===== src/rtl/lcd_rx_mon.sv =====
// Parallel RGB LCD receive monitor: recovers pixel coordinates from DE/VSYNC and checks timing.
// Optional per-frame checksum is built only when LCD_RX_CHECKSUM_EN is defined.
module lcd_rx_mon #(
  parameter int unsigned H_ACTIVE = 800,
  parameter int unsigned V_ACTIVE = 480
) (
  input  logic        lcd_clk_33m,
  input  logic        rst_n,
  input  logic [23:0] rgb_in,
  input  logic        hsync_in,
  input  logic        vsync_in,
  input  logic        de_in,
  input  logic        err_clr,
  output logic        rx_valid,
  output logic [23:0] rx_data,
  output logic [10:0] rx_x,
  output logic [10:0] rx_y,
  output logic        frame_done,
  output logic [10:0] h_meas,
  output logic [10:0] v_meas,
  output logic        locked,
  output logic        err_h,
  output logic        err_v,
  output logic [31:0] frame_sum
);

  localparam logic [10:0] HActive = 11'(H_ACTIVE);
  localparam logic [10:0] VActive = 11'(V_ACTIVE);

  typedef enum logic [1:0] {StSearch, StWaitDe, StActive} state_e;

  function automatic logic [10:0] sat_inc(input logic [10:0] v);
    return (v == 11'h7ff) ? v : v + 11'd1;
  endfunction

  // Input sampling stage plus one cycle of history for edge detection
  logic [23:0] rgb_q;
  logic        hs_q, vs_q, de_q, vs_prev_q, de_prev_q;

  always_ff @(posedge lcd_clk_33m or negedge rst_n) begin
    if (!rst_n) begin
      rgb_q     <= '0;
      hs_q      <= 1'b1;
      vs_q      <= 1'b1;
      de_q      <= 1'b0;
      vs_prev_q <= 1'b1;
      de_prev_q <= 1'b0;
    end else begin
      rgb_q     <= rgb_in;
      hs_q      <= hsync_in;
      vs_q      <= vsync_in;
      de_q      <= de_in;
      vs_prev_q <= vs_q;
      de_prev_q <= de_q;
    end
  end

  // Timing is derived from DE alone; hsync is sampled but deliberately unused.
  logic unused_hs;
  assign unused_hs = hs_q;

  state_e state_q, state_d;
  logic   vs_fall, de_rise, de_fall, tracking, pix_valid, frame_end, line_end;
  logic   h_evt, v_evt, evt;

  assign vs_fall   = vs_prev_q & ~vs_q;
  assign de_rise   = de_q & ~de_prev_q;
  assign de_fall   = ~de_q & de_prev_q;
  assign tracking  = (state_q != StSearch);
  assign pix_valid = tracking & de_q;
  assign frame_end = vs_fall & (state_q == StActive);
  assign line_end  = tracking & de_fall;

  always_comb begin
    state_d = state_q;
    unique case (state_q)
      StSearch: if (vs_fall) state_d = StWaitDe;
      StWaitDe: if (de_rise) state_d = StActive;
      StActive: if (vs_fall) state_d = StWaitDe;
      default:  state_d = StSearch;
    endcase
  end

  logic [10:0] x_cnt_q, x_cnt_d, y_cnt_q, y_cnt_d, x_cur;
  logic [1:0]  ok_cnt_q, ok_cnt_d;
  logic        frame_err_q, frame_err_d, locked_d;

  assign x_cur = de_rise ? 11'd0 : x_cnt_q;
  assign h_evt = line_end & (x_cnt_q != HActive);
  // DE high during vsync low is a frame-level fault as well as a line-count mismatch
  assign v_evt = (frame_end & (y_cnt_q != VActive)) | (tracking & de_q & ~vs_q);
  assign evt   = h_evt | v_evt;

  always_comb begin
    x_cnt_d     = x_cnt_q;
    y_cnt_d     = y_cnt_q;
    ok_cnt_d    = ok_cnt_q;
    locked_d    = locked;
    frame_err_d = frame_err_q | evt;
    if (pix_valid) x_cnt_d = sat_inc(x_cur);
    if (vs_fall) begin
      y_cnt_d     = 11'd0;
      frame_err_d = 1'b0;
    end else if (line_end) begin
      y_cnt_d = sat_inc(y_cnt_q);
    end
    if (evt) begin
      ok_cnt_d = 2'd0;
      locked_d = 1'b0;
    end else if (frame_end) begin
      if (frame_err_q) begin
        ok_cnt_d = 2'd0;
      end else if (ok_cnt_q != 2'd2) begin
        ok_cnt_d = ok_cnt_q + 2'd1;
      end
      locked_d = ~frame_err_q & (ok_cnt_q != 2'd0);
    end
  end

  always_ff @(posedge lcd_clk_33m or negedge rst_n) begin
    if (!rst_n) begin
      state_q     <= StSearch;
      x_cnt_q     <= '0;
      y_cnt_q     <= '0;
      ok_cnt_q    <= '0;
      frame_err_q <= 1'b0;
      rx_valid    <= 1'b0;
      rx_data     <= '0;
      rx_x        <= '0;
      rx_y        <= '0;
      frame_done  <= 1'b0;
      h_meas      <= '0;
      v_meas      <= '0;
      locked      <= 1'b0;
      err_h       <= 1'b0;
      err_v       <= 1'b0;
    end else begin
      state_q     <= state_d;
      x_cnt_q     <= x_cnt_d;
      y_cnt_q     <= y_cnt_d;
      ok_cnt_q    <= ok_cnt_d;
      frame_err_q <= frame_err_d;
      rx_valid    <= pix_valid;
      if (pix_valid) begin
        rx_data <= rgb_q;
        rx_x    <= x_cur;
        rx_y    <= y_cnt_q;
      end
      frame_done <= frame_end;
      if (line_end)  h_meas <= x_cnt_q;
      if (frame_end) v_meas <= y_cnt_q;
      locked <= locked_d;
      // A new error in the clearing cycle keeps the flag set
      err_h  <= h_evt | (err_h & ~err_clr);
      err_v  <= v_evt | (err_v & ~err_clr);
    end
  end

`ifdef LCD_RX_CHECKSUM_EN
  logic [31:0] acc_q, acc_d, acc_base, sum_q;

  assign acc_base = vs_fall ? 32'd0 : acc_q;
  assign acc_d    = pix_valid ? acc_base + {8'h0, rgb_q} : acc_base;

  always_ff @(posedge lcd_clk_33m or negedge rst_n) begin
    if (!rst_n) begin
      acc_q <= '0;
      sum_q <= '0;
    end else begin
      acc_q <= acc_d;
      if (frame_end) sum_q <= acc_q;
    end
  end

  assign frame_sum = sum_q;
`else
  assign frame_sum = 32'd0;
`endif

endmodule

===== config.mk =====
export PLATFORM = asap7
export DESIGN_NAME = lcd_rx_mon
export DESIGN_NICKNAME = d
export VERILOG_FILES = /design/src/rtl/lcd_rx_mon.sv
export SDC_FILE = /design/constraint.sdc
export NUM_CORES = 1
export LEC_CHECK = 0
export BUFFER_PORTS_ARGS = -buffer_cell BUFx4_ASAP7_75t_R
export CORE_MARGIN = 2.5
export CORE_UTILIZATION = 30
export CORNER = BC
export CTS_CLUSTER_SIZE = 14
export DETAILED_ROUTE_END_ITERATION = 10
export HOLD_SLACK_MARGIN = 12.0
export SYNTH_ARGS = -nofsm -noshare
export SYNTH_HDL_FRONTEND = slang
export SYNTH_SLANG_ARGS = --single-unit

===== constraint.sdc =====
# times in ps, capacitances in fF
create_clock -name lcd_clk_33m -period 410 [get_ports lcd_clk_33m]
set_input_delay 41 -clock lcd_clk_33m [delete_from_list [all_inputs] [get_ports lcd_clk_33m]]
set_output_delay 41 -clock lcd_clk_33m [all_outputs]
set_load 1 [all_outputs]

==> results.yml, run 1 <==
logic_synthesis:
  synth_top_area_cell: "DFFASRHQNx1"
  synth_seq_cells: 128
  ys.flop_type: "DFFASRHQNx1"
  syn-cell-area_um2: 83.02
  syn_inst: 542
  yosysUniqueCellTypes: 36
  avgSynthCellArea_um2: 0.1532
  synth.top_cell.area_share_pct: 58.45
  synthTopCellsByArea: "DFFASRHQNx1 (58%), OA21x2 (7.5%), NAND2x1 (7.3%)"
  ys_warn_count: 1
  ys_async_sr_fraction_pct: 100.0
  ys_seq_area_share_pct: 58.45
route:
  drt-total-wl_um: 1826
  highest-signal-layer: "M5"
  vias_per_cell: 5.685
  postRouteAntennaNets: 0
  vias: 5549
  route.detailed.drc: 0
  wl_m3_um: 869
  routedLengthm2_um: 680
  wl_m4_um: 190
  drt_iter0_drc: 145
  first_pass_iters: 4
  post_drt_wl_per_cell_um: 1.871
timing:
  hold_ws_ps: 7.345
  slew-limit-headroom_pct: 28.60
  period_minus_slack_ps: 239.0
  min_period_over_period_pct: 58.29
  finalHoldViolCount: 0
  tns_ps: 0
  worstMarginPinSlew_ps: 228.5
  rsz0062_at_grt: "no"
  fmax_ghz: 4.184
  setup_viol: 0
  skew_ps: 4.394
  drv_slew: 0
cts:
  clk_latency_ps: 62
  h-tree-depth: 4
  cts.sinks: 128
  clkSlewWorstSetupHoldPaths_ps: 12
  cts_resized: 0
  numCtsBuffers: 17
  cts_tree: "built"
  clock_path_buffers: 2
  clock-root-buffer: "BUFx4"
  postCtsSetupRepairBufs: 0
run:
  max_cap_violations: 0
floorplanning:
  dieArea_um2: 468.1
  die_x_um: 21.64
  start_util_pct: 30.91
  ios: 135
  coreArea_um2: 268.6
  die_h_um: 21.64
  rows: 60
setup_path:
  required_ps: 455
  crit_fanout: 17
  r2r_cells: 4
  critPathArrivalTime_ps: 284
  reg2reg_from: "de_prev_q$_DFF_PN0_"
  worstSetupPathType: "reg2reg"
  end_kind: "flip-flop"
  worstSetupStartpointType: "flip-flop"
  timing.rr.end: "x_cnt_q[10]$_DFFE_PN0P_"
  ff2ff_setup_slack_ps: 171
power:
  power_mw: 1.886
  pwr_density_cell_nw_per_um2: 17000
  leakagePower_nw: 51.64
  peakVddDrop_v: 0.005330
place:
  place_congestion: 0.5177
  port_buffers: 101
  dp.cells: 860
  dpl.hpwl_um: 1327
final_layout:
  final_util_pct: 41.31
  nets: 873
  fin_cells: 976
  drive_gt1_share_pct: 35.86
  area_growth_pct: 33.63
  diodes: 0
global_route:
  grt_pass1_wl_um: 2823
  grt_overflow: 0
  grt_pass1_vias: 5143
  grt_usage_pct: 4.825
  grt_max_degree: 77
outcome:
  outcome: "finished, final reports clean"
worst_hold_path:
  holdCritPathClass: "in2async"
## through the flow
stage / worst slack, ps / area (um^2)
3_5_place_dp: 174.0 / 99.30
5_1_grt: 161.2 / 110.9
3_3_place_gp: 174.2 / 99.30
6_report: 171.0 / 110.9
2_1_floorplan: 194.1 / 89.93
4_1_cts: 172.7 / 110.9
## critical path, cell delays in order (launching register included)
cell         delay, ps
DFFASRHQNx1         83
AND2x2              49
OR5x1               49
OR3x1               25
AOI22x1             11
## cell usage in the layout, fill, tap and decap left out, drive strengths merged, types with 4 or more instances in the layout
cell type  instances
OR4               11
NOR2               8
AND3              12
AO21              11
OA21              61
NAND2             69
BUF              212
INV              101
AOI22              4
TIEHI            128
DFFASRHQN        128
OR3               21
OR2                4
AND2               7
OAI21             15
AND4               4
TIELO             32
OA211              6
## how the worst max path moves through the flow
stage                            from                 endpoint  slack [ps]  cells after the start
3_3_place_gp      de_prev_q$_DFF_PN0_  x_cnt_q[10]$_DFFE_PN0P_         174                      4
4_1_cts           de_prev_q$_DFF_PN0_    h_meas[8]$_DFFE_PN0P_         173                      3
3_5_place_dp      de_prev_q$_DFF_PN0_    h_meas[8]$_DFFE_PN0P_         174                      3
5_1_grt           de_prev_q$_DFF_PN0_    h_meas[8]$_DFFE_PN0P_         161                      3
2_1_floorplan  y_cnt_q[0]$_DFFE_PN0P_   y_cnt_q[7]$_DFFE_PN0P_         194                      6
6_report          de_prev_q$_DFF_PN0_  x_cnt_q[10]$_DFFE_PN0P_         171                      4
## registers in the layout, indices dropped and copies added (netlist names), 11 cells and up
signal   count
rx_data     24
rgb_q       24
rx_y        11
h_meas      11
y_cnt_q     11
x_cnt_q     11
rx_x        11
v_meas      11
## cells in the mapped netlist, types with 4 or more instances
library cell / instances
NOR2x1: 8
OAI21x1: 15
OR2x2: 4
AOI22x1: 4
INVx1: 91
OR4x1: 11
AND2x2: 6
BUFx2: 59
NAND2x1: 69
OA21x2: 61
BUFx3: 4
AND3x1: 11
OA211x2: 6
DFFASRHQNx1: 128
AND4x1: 4
AO21x1: 11
OR3x1: 21
## area by class of cell
type	count	area, um^2
fill	1355	157.6
clock inverter	9	1.035
inverter	93	4.112
sequential	128	48.52
tie	160	6.998
tap	120	3.499
multi-input combinational	254	25.40
clock buffer	23	4.476
timing repair buffer	189	16.90
## layer usage
| layer | track usage, % | vias up |
|---|---|---|
| M1 | - | 2126 |
| M2 | 9.963 | 3079 |
| M3 | 9.300 | 255 |
| M4 | 2.745 | 89 |
| M5 | 1.741 | 0 |
| M6 | 0 | 0 |
| M7 | 0 | - |
## logic make-up (layout without fill, tap and decap cells)
logic type	Yosys count	count (layout)	synth area share (%)
AO/OA/AOI/OAI	109	109	14.33
XOR/XNOR	2	2	0.3864
buffers and inverters	158	314	10.85
flip-flops	128	128	58.45
other	2	160	0.1054
AND/OR/NAND/NOR	143	143	15.88
## where the power goes
part	internal, mW	switching, mW
Clock	0.315	0.206
Combinational	0.390	0.277
Sequential	0.614	0.0839
## timing repair
item	in CTS	in global routing
hold endpoints to repair	52	1
setup endpoints to repair	0	0
hold buffers	83	1
(Power assumes the default switching activity.)
==> inputs of run 2 (changes only) <==
==> constraint.sdc (replaced) <==
# times in ps, capacitances in fF
create_clock -name lcd_clk_33m -period 230 [get_ports lcd_clk_33m]
set_input_delay 23 -clock lcd_clk_33m [delete_from_list [all_inputs] [get_ports lcd_clk_33m]]
set_output_delay 23 -clock lcd_clk_33m [all_outputs]
set_load 1 [all_outputs]
==> results.yml, run 2 (same netlist as run 1, synthesis figures left out) <==
outcome:
  outcome: "finished, final reports clean"
timing:
  slew-limit-headroom_pct: 43.48
  worstMarginPinSlew_ps: 180.9
  rsz0062_at_grt: "no"
  fmax_ghz: 4.751
  min_period_over_period_pct: 91.51
  tns_ps: 0
  setup_viol: 0
  finalHoldViolCount: 0
  skew_ps: 4.327
  period_minus_slack_ps: 210.5
  drv_slew: 0
  hold_ws_ps: 13.86
cts:
  h-tree-depth: 4
  clock-root-buffer: "BUFx4"
  cts.sinks: 128
  clkSlewWorstSetupHoldPaths_ps: 11
  clock_path_buffers: 2
  cts_hold_buf: 136
  cts_tree: "built"
  clk_latency_ps: 62
  postCtsSetupRepairBufs: 0
  numCtsBuffers: 17
  cts_resized: 0
final_layout:
  layout_commonest_cell: "BUFx2"
  drive_gt1_share_pct: 41.35
  fin_cells: 1056
  fin_area_um2: 116.6
  area_growth_pct: 40.46
  nets: 954
  top_regs: "rgb_q x24, rx_data x24"
  fill_cells: 1326
  diodes: 0
  mostFrequentLayoutCells: "BUFx2 (138), DFFASRHQNx1 (128), TIEHIx1 (128)"
power:
  p_int_mw: 2.322
  sequentialPowerShare_pct: 35.8
  leakagePower_nw: 56.68
  power_switching_mw: 1.030
  pwr-share-clk_pct: 25.8
  peakVddDrop_v: 0.009314
  power_mw: 3.352
  pwr_density_cell_nw_per_um2: 28750
  switching_share_pct: 30.73
  combPwrFrac_pct: 38.4
floorplanning:
  die_h_um: 21.64
  start_util_pct: 30.91
  dieArea_um2: 468.1
  coreArea_um2: 268.6
  rows: 60
  die_x_um: 21.64
  ios: 135
setup_path:
  crit_path_cell_trace: "OR5x1 -> OR4x1 -> OR4x1 -> XOR2x2 -> AND2x4"
  worstSetupPathType: "reg2reg"
  cp_slowest_cell: "OR5x1"
  cpPeakStageDelay_ps: 44
  required_ps: 277
  crit_fanout: 4
  crit_family: "simple AND/OR/NAND/NOR gates"
  critPathArrivalTime_ps: 257
  end_kind: "flip-flop"
  critPathMostFrequentCell: "OR4x1"
  worstSetupStartpointType: "flip-flop"
  timing.critical_path.buf_inv: 0
worst_hold_path:
  holdCritPathClass: "in2reg"
global_route:
  grt_pass1_wl_um: 3048
  grt_pass1_vias: 5699
  grt_overflow: 0
  grt_max_degree: 50
  grt_usage_pct: 5.223
route:
  vias: 5900
  first_pass_iters: 4
  route.detailed.drc: 0
  postRouteAntennaNets: 0
  post_drt_wl_per_cell_um: 1.859
  drt-total-wl_um: 1963
  vias_per_cell: 5.587
  drt_iter0_drc: 124
place:
  dpl.hpwl_um: 1392
  dp.cells: 888
  port_buffers: 101
  place_congestion: 0.5296
  dpl_cell_area_um2: 101.8
run:
  max_cap_violations: 0
-- run 2: changes by cell type in the layout (fill, tap and decap cells not counted), sizes merged --
cell,before,now
BUF,212,290
CKINVDC,1,0
INV,101,104
-- run 2: metrics by stage --
| stage | util, % | setup slack [ps] |
|---|---|---|
| after floorplan | - | 14.10 |
| after global placement | 37.91 | 23.52 |
| after detailed placement | 37.91 | 21.99 |
| after CTS | 43.39 | 20.52 |
| after global routing | 43.42 | 15.82 |
| final | 43.42 | 19.52 |
-- run 2: layer usage --
layer	share of wire [%]	vias to the layer above	wire length [um]	track usage, %
M3	49	282	956	10.46
M1	-	2287	-	-
M2	37	3240	733	10.93
M4	9.2	91	180	2.360
M7	0	-	0	0
M5	4.7	0	92	1.819
M6	0	0	0	0
-- run 2: cell type report --
class,count,area [um^2],area share [%]
sequential,128,48.52,41.61
multi-input combinational,254,25.40,21.78
timing repair buffer,270,23.27,19.95
tie,160,6.998,6.001
inverter,93,4.112,3.526
clock buffer,20,3.849,3.301
tap,120,3.499,3.001
clock inverter,11,0.9623,0.8252
-- run 2: worst paths after layout --
kind                       slack (ps)                   start                     end  cells past startpoint
max                                20  y_cnt_q[4]$_DFFE_PN0P_  y_cnt_q[7]$_DFFE_PN0P_                      5
min                                14               rgb_in[6]      rgb_q[6]$_DFF_PN0_                      5
max reg2reg                        20  y_cnt_q[4]$_DFFE_PN0P_  y_cnt_q[7]$_DFFE_PN0P_                      5
min reg2reg                        38    rx_x[10]$_DFFE_PN0P_    rx_x[10]$_DFFE_PN0P_                      1
max in group asynchronous         109                   rst_n     vs_prev_q$_DFF_PN1_                      5
min in group asynchronous          15                   rst_n   v_meas[2]$_DFFE_PN0P_                      5
-- run 2: power groups by stage --
stage | Combinational (mW) | Sequential, mW | Clock (mW)
4_1_cts | 1.31 | 1.20 | 0.878
2_1_floorplan | 0.750 | 1.20 | 0
6_report | 1.29 | 1.20 | 0.863
3_5_place_dp | 1.25 | 1.22 | 0
5_1_grt | 1.37 | 1.21 | 0.904
3_3_place_gp | 1.25 | 1.22 | 0
-- run 2: worst register-to-register path: stages (launching register included) --
cell,delay [ps]
DFFASRHQNx1,42
OR5x1,44
OR4x1,37
OR4x1,32
XOR2x2,27
AND2x4,13
==> inputs of run 3 (changes only) <==
--- a/config.mk
+++ b/config.mk
@@ -12,6 +12,7 @@
 export CTS_CLUSTER_SIZE = 14
 export DETAILED_ROUTE_END_ITERATION = 10
 export HOLD_SLACK_MARGIN = 12.0
+export SETUP_SLACK_MARGIN = 40.0
 export SYNTH_ARGS = -nofsm -noshare
 export SYNTH_HDL_FRONTEND = slang
 export SYNTH_SLANG_ARGS = --single-unit
==> results.yml, run 3 (same netlist as run 1, synthesis figures left out) <==
outcome:
  outcome: "finished, final reports clean"
floorplanning:
  start_util_pct: 30.91
  dieArea_um2: 468.1
  coreArea_um2: 268.6
  die_x_um: 21.64
  die_h_um: 21.64
  rows: 60
  ios: 135
place:
  place_congestion: 0.5356
  dpl_cell_area_um2: 102.0
  dpl.hpwl_um: 1388
  dp.cells: 889
  port_buffers: 101
cts:
  numCtsBuffers: 17
  h-tree-depth: 4
  clkSlewWorstSetupHoldPaths_ps: 12
  cts_tree: "built"
  clock_path_buffers: 2
  clock-root-buffer: "BUFx4"
  cts.sinks: 128
  clk_latency_ps: 62
power:
  p_int_mw: 2.364
  pwr-share-clk_pct: 26.4
  sequentialPowerShare_pct: 35.3
  combPwrFrac_pct: 38.3
  switching_share_pct: 30.52
  leakagePower_nw: 58.27
  power_switching_mw: 1.038
  pwr_density_cell_nw_per_um2: 28780
  peakVddDrop_v: 0.008544
  power_mw: 3.402
final_layout:
  fin_cells: 1066
  top_regs: "rgb_q x24, rx_data x24"
  area_growth_pct: 42.38
  nets: 964
  mostFrequentLayoutCells: "BUFx2 (139), DFFASRHQNx1 (128), TIEHIx1 (128)"
  fill_cells: 1346
  layout_commonest_cell: "BUFx2"
  drive_gt1_share_pct: 42.28
  seq_area_um2: 48.52
  diodes: 0
  multiInputGateArea_um2: 25.56
  fin_area_um2: 118.2
timing:
  hold_ws_ps: 14.14
  fmax_ghz: 5.144
  skew_ps: 4.261
  finalHoldViolCount: 0
  setup_viol: 0
  drv_slew: 0
  rsz0062_at_grt: "yes"
  min_period_over_period_pct: 84.53
  worstMarginPinSlew_ps: 134.5
  period_minus_slack_ps: 194.4
  slew-limit-headroom_pct: 57.96
  tns_ps: 0
worst_hold_path:
  holdCritPathClass: "in2reg"
  hold_end: "rgb_q[21]$_DFF_PN0_"
  min_path_cells: 5
  min-delay-start: "rgb_in[21]"
setup_path:
  ff2ff_setup_slack_ps: 36
  worstSetupStartpointType: "flip-flop"
  worstSetupPathType: "reg2reg"
  crit_fanout: 3
  worstSetupStartpoint: "y_cnt_q[4]$_DFFE_PN0P_"
  critPathArrivalTime_ps: 241
  reg2reg_from: "y_cnt_q[4]$_DFFE_PN0P_"
  timing.rr.end: "y_cnt_q[7]$_DFFE_PN0P_"
  r2r_cells: 5
  end_kind: "flip-flop"
  required_ps: 276
route:
  post_drt_wl_per_cell_um: 1.825
  vias_per_cell: 5.591
  drt-total-wl_um: 1945
  vias: 5960
  route.detailed.drc: 0
  first_pass_iters: 4
  drt_iter0_drc: 112
  postRouteAntennaNets: 0
global_route:
  grt_usage_pct: 5.138
  grt_pass1_wl_um: 3013
  grt_pass1_vias: 5604
  grt_overflow: 0
  grt_max_degree: 42
run:
  max_cap_violations: 0
[run 3: critical path, stage by stage (launching register included)]
cell and delay [ps]:
DFFASRHQNx1 42, OR5x1 38, OR4x1 31, OR4x1 29, XOR2x2 26, AND2x4 13
[run 3: repair_timing]
item | 4_1_cts | 5_1_grt
endpoints found under the setup margin | 18 | 27
resized for setup | 2 | 3
setup buffers | 4 | 4
hold endpoints to repair | 72 | 2
pin swaps | 3 | 6
hold buffers | 136 | 2
[run 3: worst max path at each step]
stage               slack (ps)                endpoint  cells after the start
finish                      36  y_cnt_q[7]$_DFFE_PN0P_                      5
global route                32  y_cnt_q[7]$_DFFE_PN0P_                      5
CTS                         34  y_cnt_q[7]$_DFFE_PN0P_                      5
detailed placement          27  y_cnt_q[7]$_DFFE_PN0P_                      5
global placement            26  y_cnt_q[7]$_DFFE_PN0P_                      5
floorplan                   17  y_cnt_q[7]$_DFFE_PN0P_                      6
[run 3: area by class of cell]
| type | count | share of cell area (%) |
|---|---|---|
| multi-input cells | 254 | 21.62 |
| clock inverters | 10 | 0.9621 |
| well taps | 120 | 2.960 |
| tie cells | 160 | 5.921 |
| inverters | 93 | 3.491 |
| clock buffers | 21 | 3.454 |
| repair buffers | 280 | 20.54 |
| flip-flops and latches | 128 | 41.05 |
[run 3: metrics by stage]
step	utilization, %	setup slack (ps)
floorplan	-	17.45
global placement	37.96	26.21
detailed placement	37.96	26.80
CTS	43.77	34.09
global route	44.01	32.47
finish	44.01	35.59
[run 3: power by group through the flow]
stage	clock (mW)	combinational [mW]	sequential (mW)
after detailed placement	0	1.26	1.22
after global placement	0	1.26	1.22
after global routing	0.943	1.39	1.21
final	0.897	1.30	1.20
after CTS	0.914	1.32	1.20
after floorplan	0	0.755	1.20
[run 3: routing by layer]
metal	vias to the layer above	routed length, um	GRT usage (%)
M4	87	190	2.653
M5	0	88	1.646
M6	0	0	0
M2	3295	702	10.22
M3	272	963	10.59
M7	-	0	0
M1	2306	-	-
